### src/rtl/ids_pkg.sv
// Shared types and LFSR step for the IDS channel model.
package ids_pkg;

    typedef enum logic [1:0] {IDLE, PROC, DONE} state_t;

    typedef enum logic [1:0] {EV_COPY, EV_INS, EV_DEL, EV_SUB} event_t;

    localparam logic [31:0] LFSR_TAPS = 32'h8020_0003;

    // Right-shifting Galois step: feedback taps are applied when the bit shifted out is 1.
    function automatic logic [31:0] next_lfsr(input logic [31:0] cur);
        return (cur >> 1) ^ (cur[0] ? LFSR_TAPS : 32'h0);
    endfunction

endpackage

### src/rtl/ids_lfsr.sv
// Seedable 32-bit Galois LFSR; exposes the low bits of the value it will step to next.
module ids_lfsr
    import ids_pkg::*;
#(
    parameter logic [31:0] SEED  = 32'hACE1_2024,
    parameter int          SYM_W = 2
) (
    input  logic             clk,
    input  logic             rst_n,
    input  logic             en,
    input  logic             load,
    input  logic [31:0]      load_val,
    output logic [7:0]       rnd,
    output logic [SYM_W-1:0] sym_rnd
);

    logic [31:0] state;
    logic [31:0] state_nxt;

    assign state_nxt = next_lfsr(state);
    assign rnd       = state_nxt[7:0];
    assign sym_rnd   = state_nxt[8 +: SYM_W];

    // A zero seed would lock the register, so it falls back to SEED.
    always_ff @(posedge clk or negedge rst_n) begin
        if (!rst_n) begin
            state <= SEED;
        end else if (load) begin
            state <= (load_val == 32'h0) ? SEED : load_val;
        end else if (en) begin
            state <= state_nxt;
        end
    end

endmodule

### src/rtl/ids_channel_stream.sv
// Streaming insertion/deletion/substitution channel: one input position per PROC cycle.
// state | meaning:  IDLE accept word | PROC resolve one position per cycle | DONE hold result
module ids_channel_stream
    import ids_pkg::*;
#(
    parameter int          K       = 5,
    parameter int          SYM_W   = 2,
    parameter int          OUT_MAX = 2 * K,
    parameter int          PI      = 2,
    parameter int          PD      = 2,
    parameter int          PS      = 2,
    parameter int          MAX_RUN = 1,
    parameter logic [31:0] SEED    = 32'hACE1_2024,
    localparam int         LEN_W   = $clog2(OUT_MAX + 1),
    localparam int         CNT_W   = $clog2(K * (MAX_RUN + 1) + 1)
) (
    input  logic                     clk,
    input  logic                     rst_n,
    input  logic                     seed_load,
    input  logic [31:0]              seed,
    input  logic                     in_valid,
    output logic                     in_ready,
    input  logic [K*SYM_W-1:0]       in_data,
    output logic                     out_valid,
    input  logic                     out_ready,
    output logic [OUT_MAX*SYM_W-1:0] out_data,
    output logic [LEN_W-1:0]         out_len,
    output logic [CNT_W-1:0]         ins_cnt,
    output logic [CNT_W-1:0]         del_cnt,
    output logic [CNT_W-1:0]         sub_cnt,
    output logic                     overflow
);

    localparam int IDX_W  = (K > 1) ? $clog2(K) : 1;
    localparam int RUN_W  = (MAX_RUN > 0) ? $clog2(MAX_RUN + 1) : 1;
    localparam int TH_INS = PI;
    localparam int TH_DEL = PI + PD;
    localparam int TH_SUB = PI + PD + PS;

    if (PI < 0 || PD < 0 || PS < 0 || TH_SUB > 256) begin : g_bad_thresholds
        $fatal(1, "ids_channel_stream: PI+PD+PS must lie in 0..256");
    end
    if (SEED == 32'h0 || OUT_MAX < K || SYM_W < 1 || SYM_W > 24 || MAX_RUN < 0) begin : g_bad_params
        $fatal(1, "ids_channel_stream: illegal SEED, OUT_MAX, SYM_W or MAX_RUN");
    end

    state_t                     state, state_nxt;
    event_t                     ev;
    logic [K*SYM_W-1:0]         word;
    logic [OUT_MAX*SYM_W-1:0]   obuf;
    logic [IDX_W-1:0]           idx;
    logic [RUN_W-1:0]           run;
    logic [7:0]                 rnd;
    logic [SYM_W-1:0]           sym_rnd, sym, s_eff, emit_sym;
    logic                       emit, last;
    int                         rnd_i;

    ids_lfsr #(.SEED(SEED), .SYM_W(SYM_W)) u_lfsr (
        .clk      (clk),
        .rst_n    (rst_n),
        .en       (state == PROC),
        .load     (state == IDLE && seed_load),
        .load_val (seed),
        .rnd      (rnd),
        .sym_rnd  (sym_rnd)
    );

    assign out_data = obuf;

    always_ff @(posedge clk or negedge rst_n) begin
        if (!rst_n) state <= IDLE;
        else        state <= state_nxt;
    end

    always_comb begin
        state_nxt = state;
        in_ready  = (state == IDLE);
        ev        = EV_COPY;
        emit      = 1'b0;
        emit_sym  = '0;
        rnd_i     = int'(rnd);
        sym       = word[int'(idx)*SYM_W +: SYM_W];
        s_eff     = (sym_rnd == '0) ? SYM_W'(1) : sym_rnd;

        // A suppressed insertion falls through to COPY, not to the deletion band.
        if (rnd_i < TH_INS)      ev = (int'(run) < MAX_RUN) ? EV_INS : EV_COPY;
        else if (rnd_i < TH_DEL) ev = EV_DEL;
        else if (rnd_i < TH_SUB) ev = EV_SUB;

        unique case (ev)
            EV_INS:  begin emit = 1'b1; emit_sym = sym_rnd;       end
            EV_SUB:  begin emit = 1'b1; emit_sym = sym ^ s_eff;   end
            EV_COPY: begin emit = 1'b1; emit_sym = sym;           end
            default: ;
        endcase
        last = (idx == IDX_W'(K - 1)) && (ev != EV_INS);

        unique case (state)
            IDLE:    if (in_valid)              state_nxt = PROC;
            PROC:    if (last)                  state_nxt = DONE;
            DONE:    if (out_valid && out_ready) state_nxt = IDLE;
            default:                            state_nxt = IDLE;
        endcase
    end

    always_ff @(posedge clk or negedge rst_n) begin
        if (!rst_n) begin
            word      <= '0;
            obuf      <= '0;
            out_len   <= '0;
            ins_cnt   <= '0;
            del_cnt   <= '0;
            sub_cnt   <= '0;
            overflow  <= 1'b0;
            idx       <= '0;
            run       <= '0;
            out_valid <= 1'b0;
        end else begin
            out_valid <= (state == DONE) && !(out_valid && out_ready);
            unique case (state)
                IDLE: if (in_valid) begin
                    word     <= in_data;
                    obuf     <= '0;
                    out_len  <= '0;
                    ins_cnt  <= '0;
                    del_cnt  <= '0;
                    sub_cnt  <= '0;
                    overflow <= 1'b0;
                    idx      <= '0;
                    run      <= '0;
                end
                PROC: begin
                    if (emit) begin
                        if (int'(out_len) < OUT_MAX) begin
                            obuf[int'(out_len)*SYM_W +: SYM_W] <= emit_sym;
                            out_len <= out_len + LEN_W'(1);
                        end else begin
                            overflow <= 1'b1;
                        end
                    end
                    unique case (ev)
                        EV_INS:  begin ins_cnt <= ins_cnt + CNT_W'(1); run <= run + RUN_W'(1); end
                        EV_DEL:  del_cnt <= del_cnt + CNT_W'(1);
                        EV_SUB:  sub_cnt <= sub_cnt + CNT_W'(1);
                        default: ;
                    endcase
                    if (ev != EV_INS) begin
                        run <= '0;
                        if (!last) idx <= idx + IDX_W'(1);
                    end
                end
                default: ;
            endcase
        end
    end

endmodule
### config.mk
export PLATFORM = ihp-sg13g2
export DESIGN_NAME = ids_channel_stream
export DESIGN_NICKNAME = d
export VERILOG_FILES = /design/src/rtl/ids_pkg.sv /design/src/rtl/ids_lfsr.sv /design/src/rtl/ids_channel_stream.sv
export SDC_FILE = /design/constraint.sdc
export NUM_CORES = 1
export LEC_CHECK = 0
export BUFFER_PORTS_ARGS = -buffer_cell sg13g2_buf_4
export CORE_ASPECT_RATIO = 0.75
export CORE_UTILIZATION = 55
export CTS_BUF_LIST = sg13g2_buf_4 sg13g2_buf_8
export DETAILED_ROUTE_END_ITERATION = 6
export GPL_ROUTABILITY_DRIVEN = 0
export PLACE_DENSITY = 0.81
export SLEW_MARGIN = 10
export SYNTH_ARGS = -nofsm -noshare
export SYNTH_HDL_FRONTEND = slang
export SYNTH_SLANG_ARGS = --single-unit
### constraint.sdc
create_clock -name clk -period 4.1 [get_ports clk]
set_input_delay 0 -clock clk [delete_from_list [all_inputs] [get_ports clk]]
set_output_delay 0 -clock clk [all_outputs]
set_load 0.01 [all_outputs]
==> flow_summary.yaml, run 1 <==
synth:
  yosysSeqAreaShare: 0.5451
  synth_compound_area_frac: 0.1384
  yosys.area.top_type_share: 0.5451
  syn_area_per_cell_um2: 17.85
  synthTopCellsByArea: "dfrbpq_1 (55%), o21ai_1 (5.3%), nand2_1 (4.4%)"
  synth-main-ff-cell: "dfrbpq_1"
  syn_nets: 480
  synthDistinctLibCells: 32
  synth_simple_gate_area_frac: 0.2031
  yosys.area.top_type: "dfrbpq_1"
  synth_comb_area_leader: "simple AND/OR/NAND/NOR gates"
  synth_xor_area_frac: 0.02254
  syn_area_um2: 7729
  synthMuxAreaShare: 0.03827
  synthCells: 433
  ys.warnings.count: 1
  synth.ff_latch_count: 86
drt:
  drt_iter0_markers: 375
  dr.pass1.iters: 4
  wire_per_inst_um: 28.18
  vias_per_cell: 6.477
  route.detailed.drc: 0
  vias: 3925
  wirelength_um: 17080
  drtAntennaViolNets: 0
placement:
  port_buffers: 85
  hpwl_um: 12480
  place_ws_ns: 2.332
power:
  p_comb_frac: 0.330
  power.leakage_nw: 296.3
  power_frac_clock: 0.154
  irDropWorstVdd_mv: 3.506
  seq_power_share: 0.516
  swShare: 0.3017
  powerDensity_nw_per_um2: 336.6
  p_switching_w: 0.001026
  intPower_w: 0.002375
hold_path:
  hp-class: "input pin to flip-flop"
layout:
  area_growth_pct: 30.75
  final_cell_mix: "buf_4 (86), dfrbpq_1 (86), nand2_1 (47), o21ai_1 (45), dlygate4sd3_1 (45)"
  num-fill-cells: 534
  diodes: 0
  drive_gt1_frac: 0.1832
  final_nets: 645
grt:
  grt_pass1_wl_um: 26990
  grt_pass1_vias: 4024
  track_usage: 0.09901
  antenna_found_initial: 0
  grt_max_degree: 17
  gr-total-overflow: 0
cts:
  clk_pin_slew_ns: 0.03
  cts.htree.levels: 4
  clock_sinks: 86
  root_buffer: "buf_4"
  cts_tree: "built"
  clock_path_buffers: 2
  cts_resized: 0
  cts_buffers: 17
  clk-insertion-delay-late_ns: 0.34
sta:
  worst_slew_pin_slew_ns: 0.6006
  relSlewSlack: 0.7605
  hold_viol_final: 0
  fin_crit_ns: 1.777
  drv_fanout: 1
  worst_slack_ns: 2.323
  setup_viol: 0
  clock.fmax_mhz: 562.7
  slew_viol_final: 0
  grt_setup_unrepaired: "false"
  finalCritPeriodShare: 0.4334
  hold_slack_ns: 0.01541
  clock-skew-final_ns: 0.004529
  fin_tns_setup_ns: 0
floorplanning:
  start_util: 0.5769
  fp.coreArea_um2: 13400
  taps: 0
  die_area_um2: 23660
  die_x_um: 171.9
  rows: 26
  ios: 86
  die_height_um: 137.7
worst_setup_path:
  worstSetupEndpointType: "flip-flop"
  critPathKind: "flip-flop to flip-flop"
  cp.arrival_ns: 1.99
  critPathLaunchType: "flip-flop"
  critical_path_required_ns: 4.31
  crit_path_max_fanout: 8
flow_run:
  max-cap-violations: 0
run_status:
  violations: "fanout limit"
  status: "finished with violations"
-- state kept, by name, summed over array words and instances, names as in the netlist --
signal / flops
del_cnt: 4
u_lfsr.state: 32
out_data: 20
sub_cnt: 4
out_len: 4
run: 1
overflow: 1
out_valid: 1
ins_cnt: 4
state: 2
idx: 3
word: 10
-- critical path, cell delays in order (launching register included) --
cell and delay (ns):
dfrbpq_1 0.23, buf_1 0.16, nor2_1 0.07, a221oi_1 0.31, mux2_1 0.24, a221oi_1 0.29, buf_1 0.25, o21ai_1 0.11
-- synth_stat cells (6+ instances only) --
| master | number |
|---|---|
| a221oi_1 | 11 |
| nor2_1 | 37 |
| mux2_1 | 13 |
| xor2_1 | 11 |
| buf_1 | 10 |
| a21oi_1 | 17 |
| dfrbpq_1 | 86 |
| a21o_1 | 10 |
| nand2b_1 | 6 |
| nand4_1 | 14 |
| o21ai_1 | 45 |
| nand3_1 | 37 |
| and2_1 | 10 |
| buf_8 | 8 |
| inv_1 | 13 |
| a22oi_1 | 19 |
| nor4_1 | 8 |
| nand2_1 | 47 |
-- per-stage QoR --
stage,instances,power (W),util,cell area (um^2)
after CTS,606,0.003381,0.7543,10110
final,606,0.003402,0.7543,10110
after detailed placement,534,0.002836,0.6662,8925
after floorplan,433,0.002511,-,7729
after global placement,534,0.002789,0.6662,8925
after global routing,606,0.003584,0.7543,10110
-- area by class of cell --
type / count / area (um^2) / area share
Clock buffer: 17 / 391.9 / 0.03878
Clock inverter: 10 / 54.43 / 0.005386
Inverter: 13 / 70.76 / 0.007002
Multi-Input combinational cell: 309 / 3110 / 0.3077
Sequential cell: 86 / 4213 / 0.4169
Timing Repair Buffer: 171 / 2266 / 0.2242
-- worst paths after layout --
path	startpoint	end	slack, ns	depth (start not counted)
setup / recovery	idx[1]$_DFFE_PN0P_	out_data[8]$_DFFE_PN0P_	2.32	7
hold / removal	seed_load	u_lfsr.state[29]$_DFFE_PN1P_	0.02	5
setup reg to reg	idx[1]$_DFFE_PN0P_	out_data[8]$_DFFE_PN0P_	2.32	7
hold reg to reg	out_data[9]$_DFFE_PN0P_	out_data[9]$_DFFE_PN0P_	0.29	2
max in group asynchronous	rst_n	word[4]$_DFFE_PN0P_	2.91	6
min in group asynchronous	rst_n	out_len[3]$_DFFE_PN0P_	0.24	2
-- routing by layer --
metal   part of all wire  up-vias  GRT usage  routed length, um
Metal1                 -     1961          -                  -
Metal5                 0        -          0                  0
Metal3              0.45      126     0.1555               7616
Metal2              0.50     1838     0.2466               8564
Metal4             0.053        0   0.002421                898
-- logic make-up (layout without fill, tap and decap cells) --
group | Yosys count | count (layout)
AOI/OAI and AO/OA | 103 | 103
xor gates and xnor gates | 12 | 12
buffers and inverters | 38 | 211
DFF | 86 | 86
muxes | 16 | 16
and+or+nand+nor | 178 | 178
-- power groups by stage --
| stage | combinational (W) | clock, W | sequential [W] |
|---|---|---|---|
| floorplan | 0.000787 | 0 | 0.00172 |
| global placement | 0.00104 | 0 | 0.00175 |
| detailed placement | 0.00107 | 0 | 0.00176 |
| CTS | 0.00110 | 0.000524 | 0.00175 |
| global route | 0.00124 | 0.000565 | 0.00178 |
| finish | 0.00112 | 0.000522 | 0.00176 |
-- repair_timing --
action | 4_1_cts | 5_1_grt
endpoints found under the setup margin | 0 | 0
hold buffers | 45 | 0
endpoints found under the hold margin | 50 | 0
setup buffers | 0 | 0
No activity file was read; power rests on OpenSTA's default activity.
==> run 2: changes to the inputs <==
CORE_UTILIZATION = 51   (was 55)
PLACE_DENSITY = 0.79   (was 0.81)
clock period = 1.4 ns   (was 4.1 ns; I/O delays follow)
==> flow_summary.yaml, run 2 (synthesis gave the netlist of run 1 again) <==
drt:
  wirelength_um: 17560
  dr.pass1.iters: 4
  route.detailed.drc: 0
  vias: 4011
  vias_per_cell: 6.257
  drt_iter0_markers: 264
  wire_per_inst_um: 27.39
  drtAntennaViolNets: 0
layout:
  layoutNonFillerInstCount: 641
  regMostFlops: "u_lfsr.state"
  final_nets: 680
  largest_reg_flops: 32
  diodes: 0
  multi_input_area_um2: 3130
  layout_commonest_cell: "buf_4"
  num-fill-cells: 619
  area_growth_pct: 35.05
  final_cell_mix: "buf_4 (87), dfrbpq_1 (86), buf_1 (63), nand2_1 (46), o21ai_1 (45)"
  regArea_um2: 4213
  utilization: 0.7223
  drive_gt1_frac: 0.2044
power:
  seq_power_share: 0.487
  total_power_w: 0.01049
  irDropWorstVdd_mv: 10.66
  p_comb_frac: 0.363
  powerDensity_nw_per_um2: 1005
  intPower_w: 0.007327
  power_frac_clock: 0.149
  swShare: 0.3013
  power.leakage_nw: 342.2
  p_switching_w: 0.003160
grt:
  grt_pass1_wl_um: 27140
  grt_pass1_vias: 4149
  antenna_found_initial: 0
  track_usage: 0.09577
  grt_max_degree: 17
  gr-total-overflow: 0
worst_setup_path:
  worstSetupEndpointType: "flip-flop"
  critPathKind: "flip-flop to flip-flop"
  cp.arrival_ns: 1.48
  critical_path_required_ns: 1.51
  crit_path_max_fanout: 7
  critPathLaunchType: "flip-flop"
cts:
  cts_buffers: 17
  cts_tree: "built"
  clock_sinks: 86
  cts.htree.levels: 4
  clock_path_buffers: 2
  clk-insertion-delay-late_ns: 0.23
  root_buffer: "buf_8"
  clk_pin_slew_ns: 0.03
run_status:
  status: "finished with violations"
  violations: "fanout limit"
sta:
  finalCritPeriodShare: 0.9818
  setup_viol: 0
  fin_tns_setup_ns: 0
  hold_viol_final: 0
  grt_setup_unrepaired: "true"
  clock-skew-final_ns: 0.004112
  fin_crit_ns: 1.374
  slew_viol_final: 0
  clock.fmax_mhz: 727.5
  drv_fanout: 1
  worst_slew_pin_slew_ns: 0.2870
  relSlewSlack: 0.8855
floorplanning:
  start_util: 0.5348
  die_height_um: 141.6
  fp.coreArea_um2: 14450
  ios: 86
  die_x_um: 177.2
  rows: 27
  die_area_um2: 25090
  taps: 0
placement:
  dp_cells: 560
  hpwl_um: 12980
  port_buffers: 85
flow_run:
  max-cap-violations: 0
hold_path:
  hp-class: "input pin to flip-flop"
[run 2: layout make-up]
| type | count | share of cell area |
|---|---|---|
| sequential | 86 | 0.4036 |
| clock inverter | 10 | 0.005215 |
| multi-input combinational | 309 | 0.2998 |
| clock buffer | 17 | 0.03841 |
| timing repair buffer | 206 | 0.2461 |
| inverter | 13 | 0.006779 |
[run 2: worst max-delay path, stage by stage (launching register included)]
cell and delay [ns]:
dfrbpq_1 0.19, mux2_2 0.18, a221oi_1 0.17, buf_2 0.13
mux2_1 0.16, a221oi_1 0.15, buf_2 0.13, buf_8 0.09
o21ai_1 0.06
[run 2: power groups by stage]
stage	logic (W)	clock network, W	registers (W)
global placement	0.00328	0	0.00510
CTS	0.00354	0.00158	0.00510
detailed placement	0.00343	0	0.00513
global route	0.00416	0.00168	0.00519
floorplan	0.00231	0	0.00505
finish	0.00381	0.00156	0.00511
[run 2: path summary, 6_finish.rpt]
kind	start	to	slack, ns	depth (start not counted)
setup / recovery	idx[1]$_DFFE_PN0P_	out_data[2]$_DFFE_PN0P_	0.03	8
hold / removal	in_valid	run$_DFFE_PN0P_	0.08	4
setup reg to reg	idx[1]$_DFFE_PN0P_	out_data[2]$_DFFE_PN0P_	0.03	8
hold reg to reg	out_data[12]$_DFFE_PN0P_	out_data[12]$_DFFE_PN0P_	0.29	2
max in group asynchronous	rst_n	u_lfsr.state[16]$_DFFE_PN1P_	0.91	3
min in group asynchronous	rst_n	idx[0]$_DFFE_PN0P_	0.17	2
[run 2: layer usage]
metal | track usage | wire [um]
Metal2 | 0.2379 | 8777
Metal5 | 0 | 0
Metal3 | 0.1538 | 7877
Metal4 | 0.0009156 | 900
[run 2: timing repair]
action,CTS,global route
pin swaps,1,20
gates resized for setup,0,10
endpoints found under the hold margin,43,0
setup buffers,1,10
hold buffers,43,0
setup endpoints to repair,9,33
[run 2: metrics by stage]
step / worst slack, ns / instance area [um^2] / hold WS, ns
floorplan: 0.08398 / 7729 / 0.08121
global placement: -0.02385 / 9143 / 0.1607
detailed placement: -0.08068 / 9143 / 0.1642
CTS: 0.01382 / 10310 / 0.04808
global route: -0.05005 / 10440 / 0.07813
finish: 0.02551 / 10440 / 0.08169
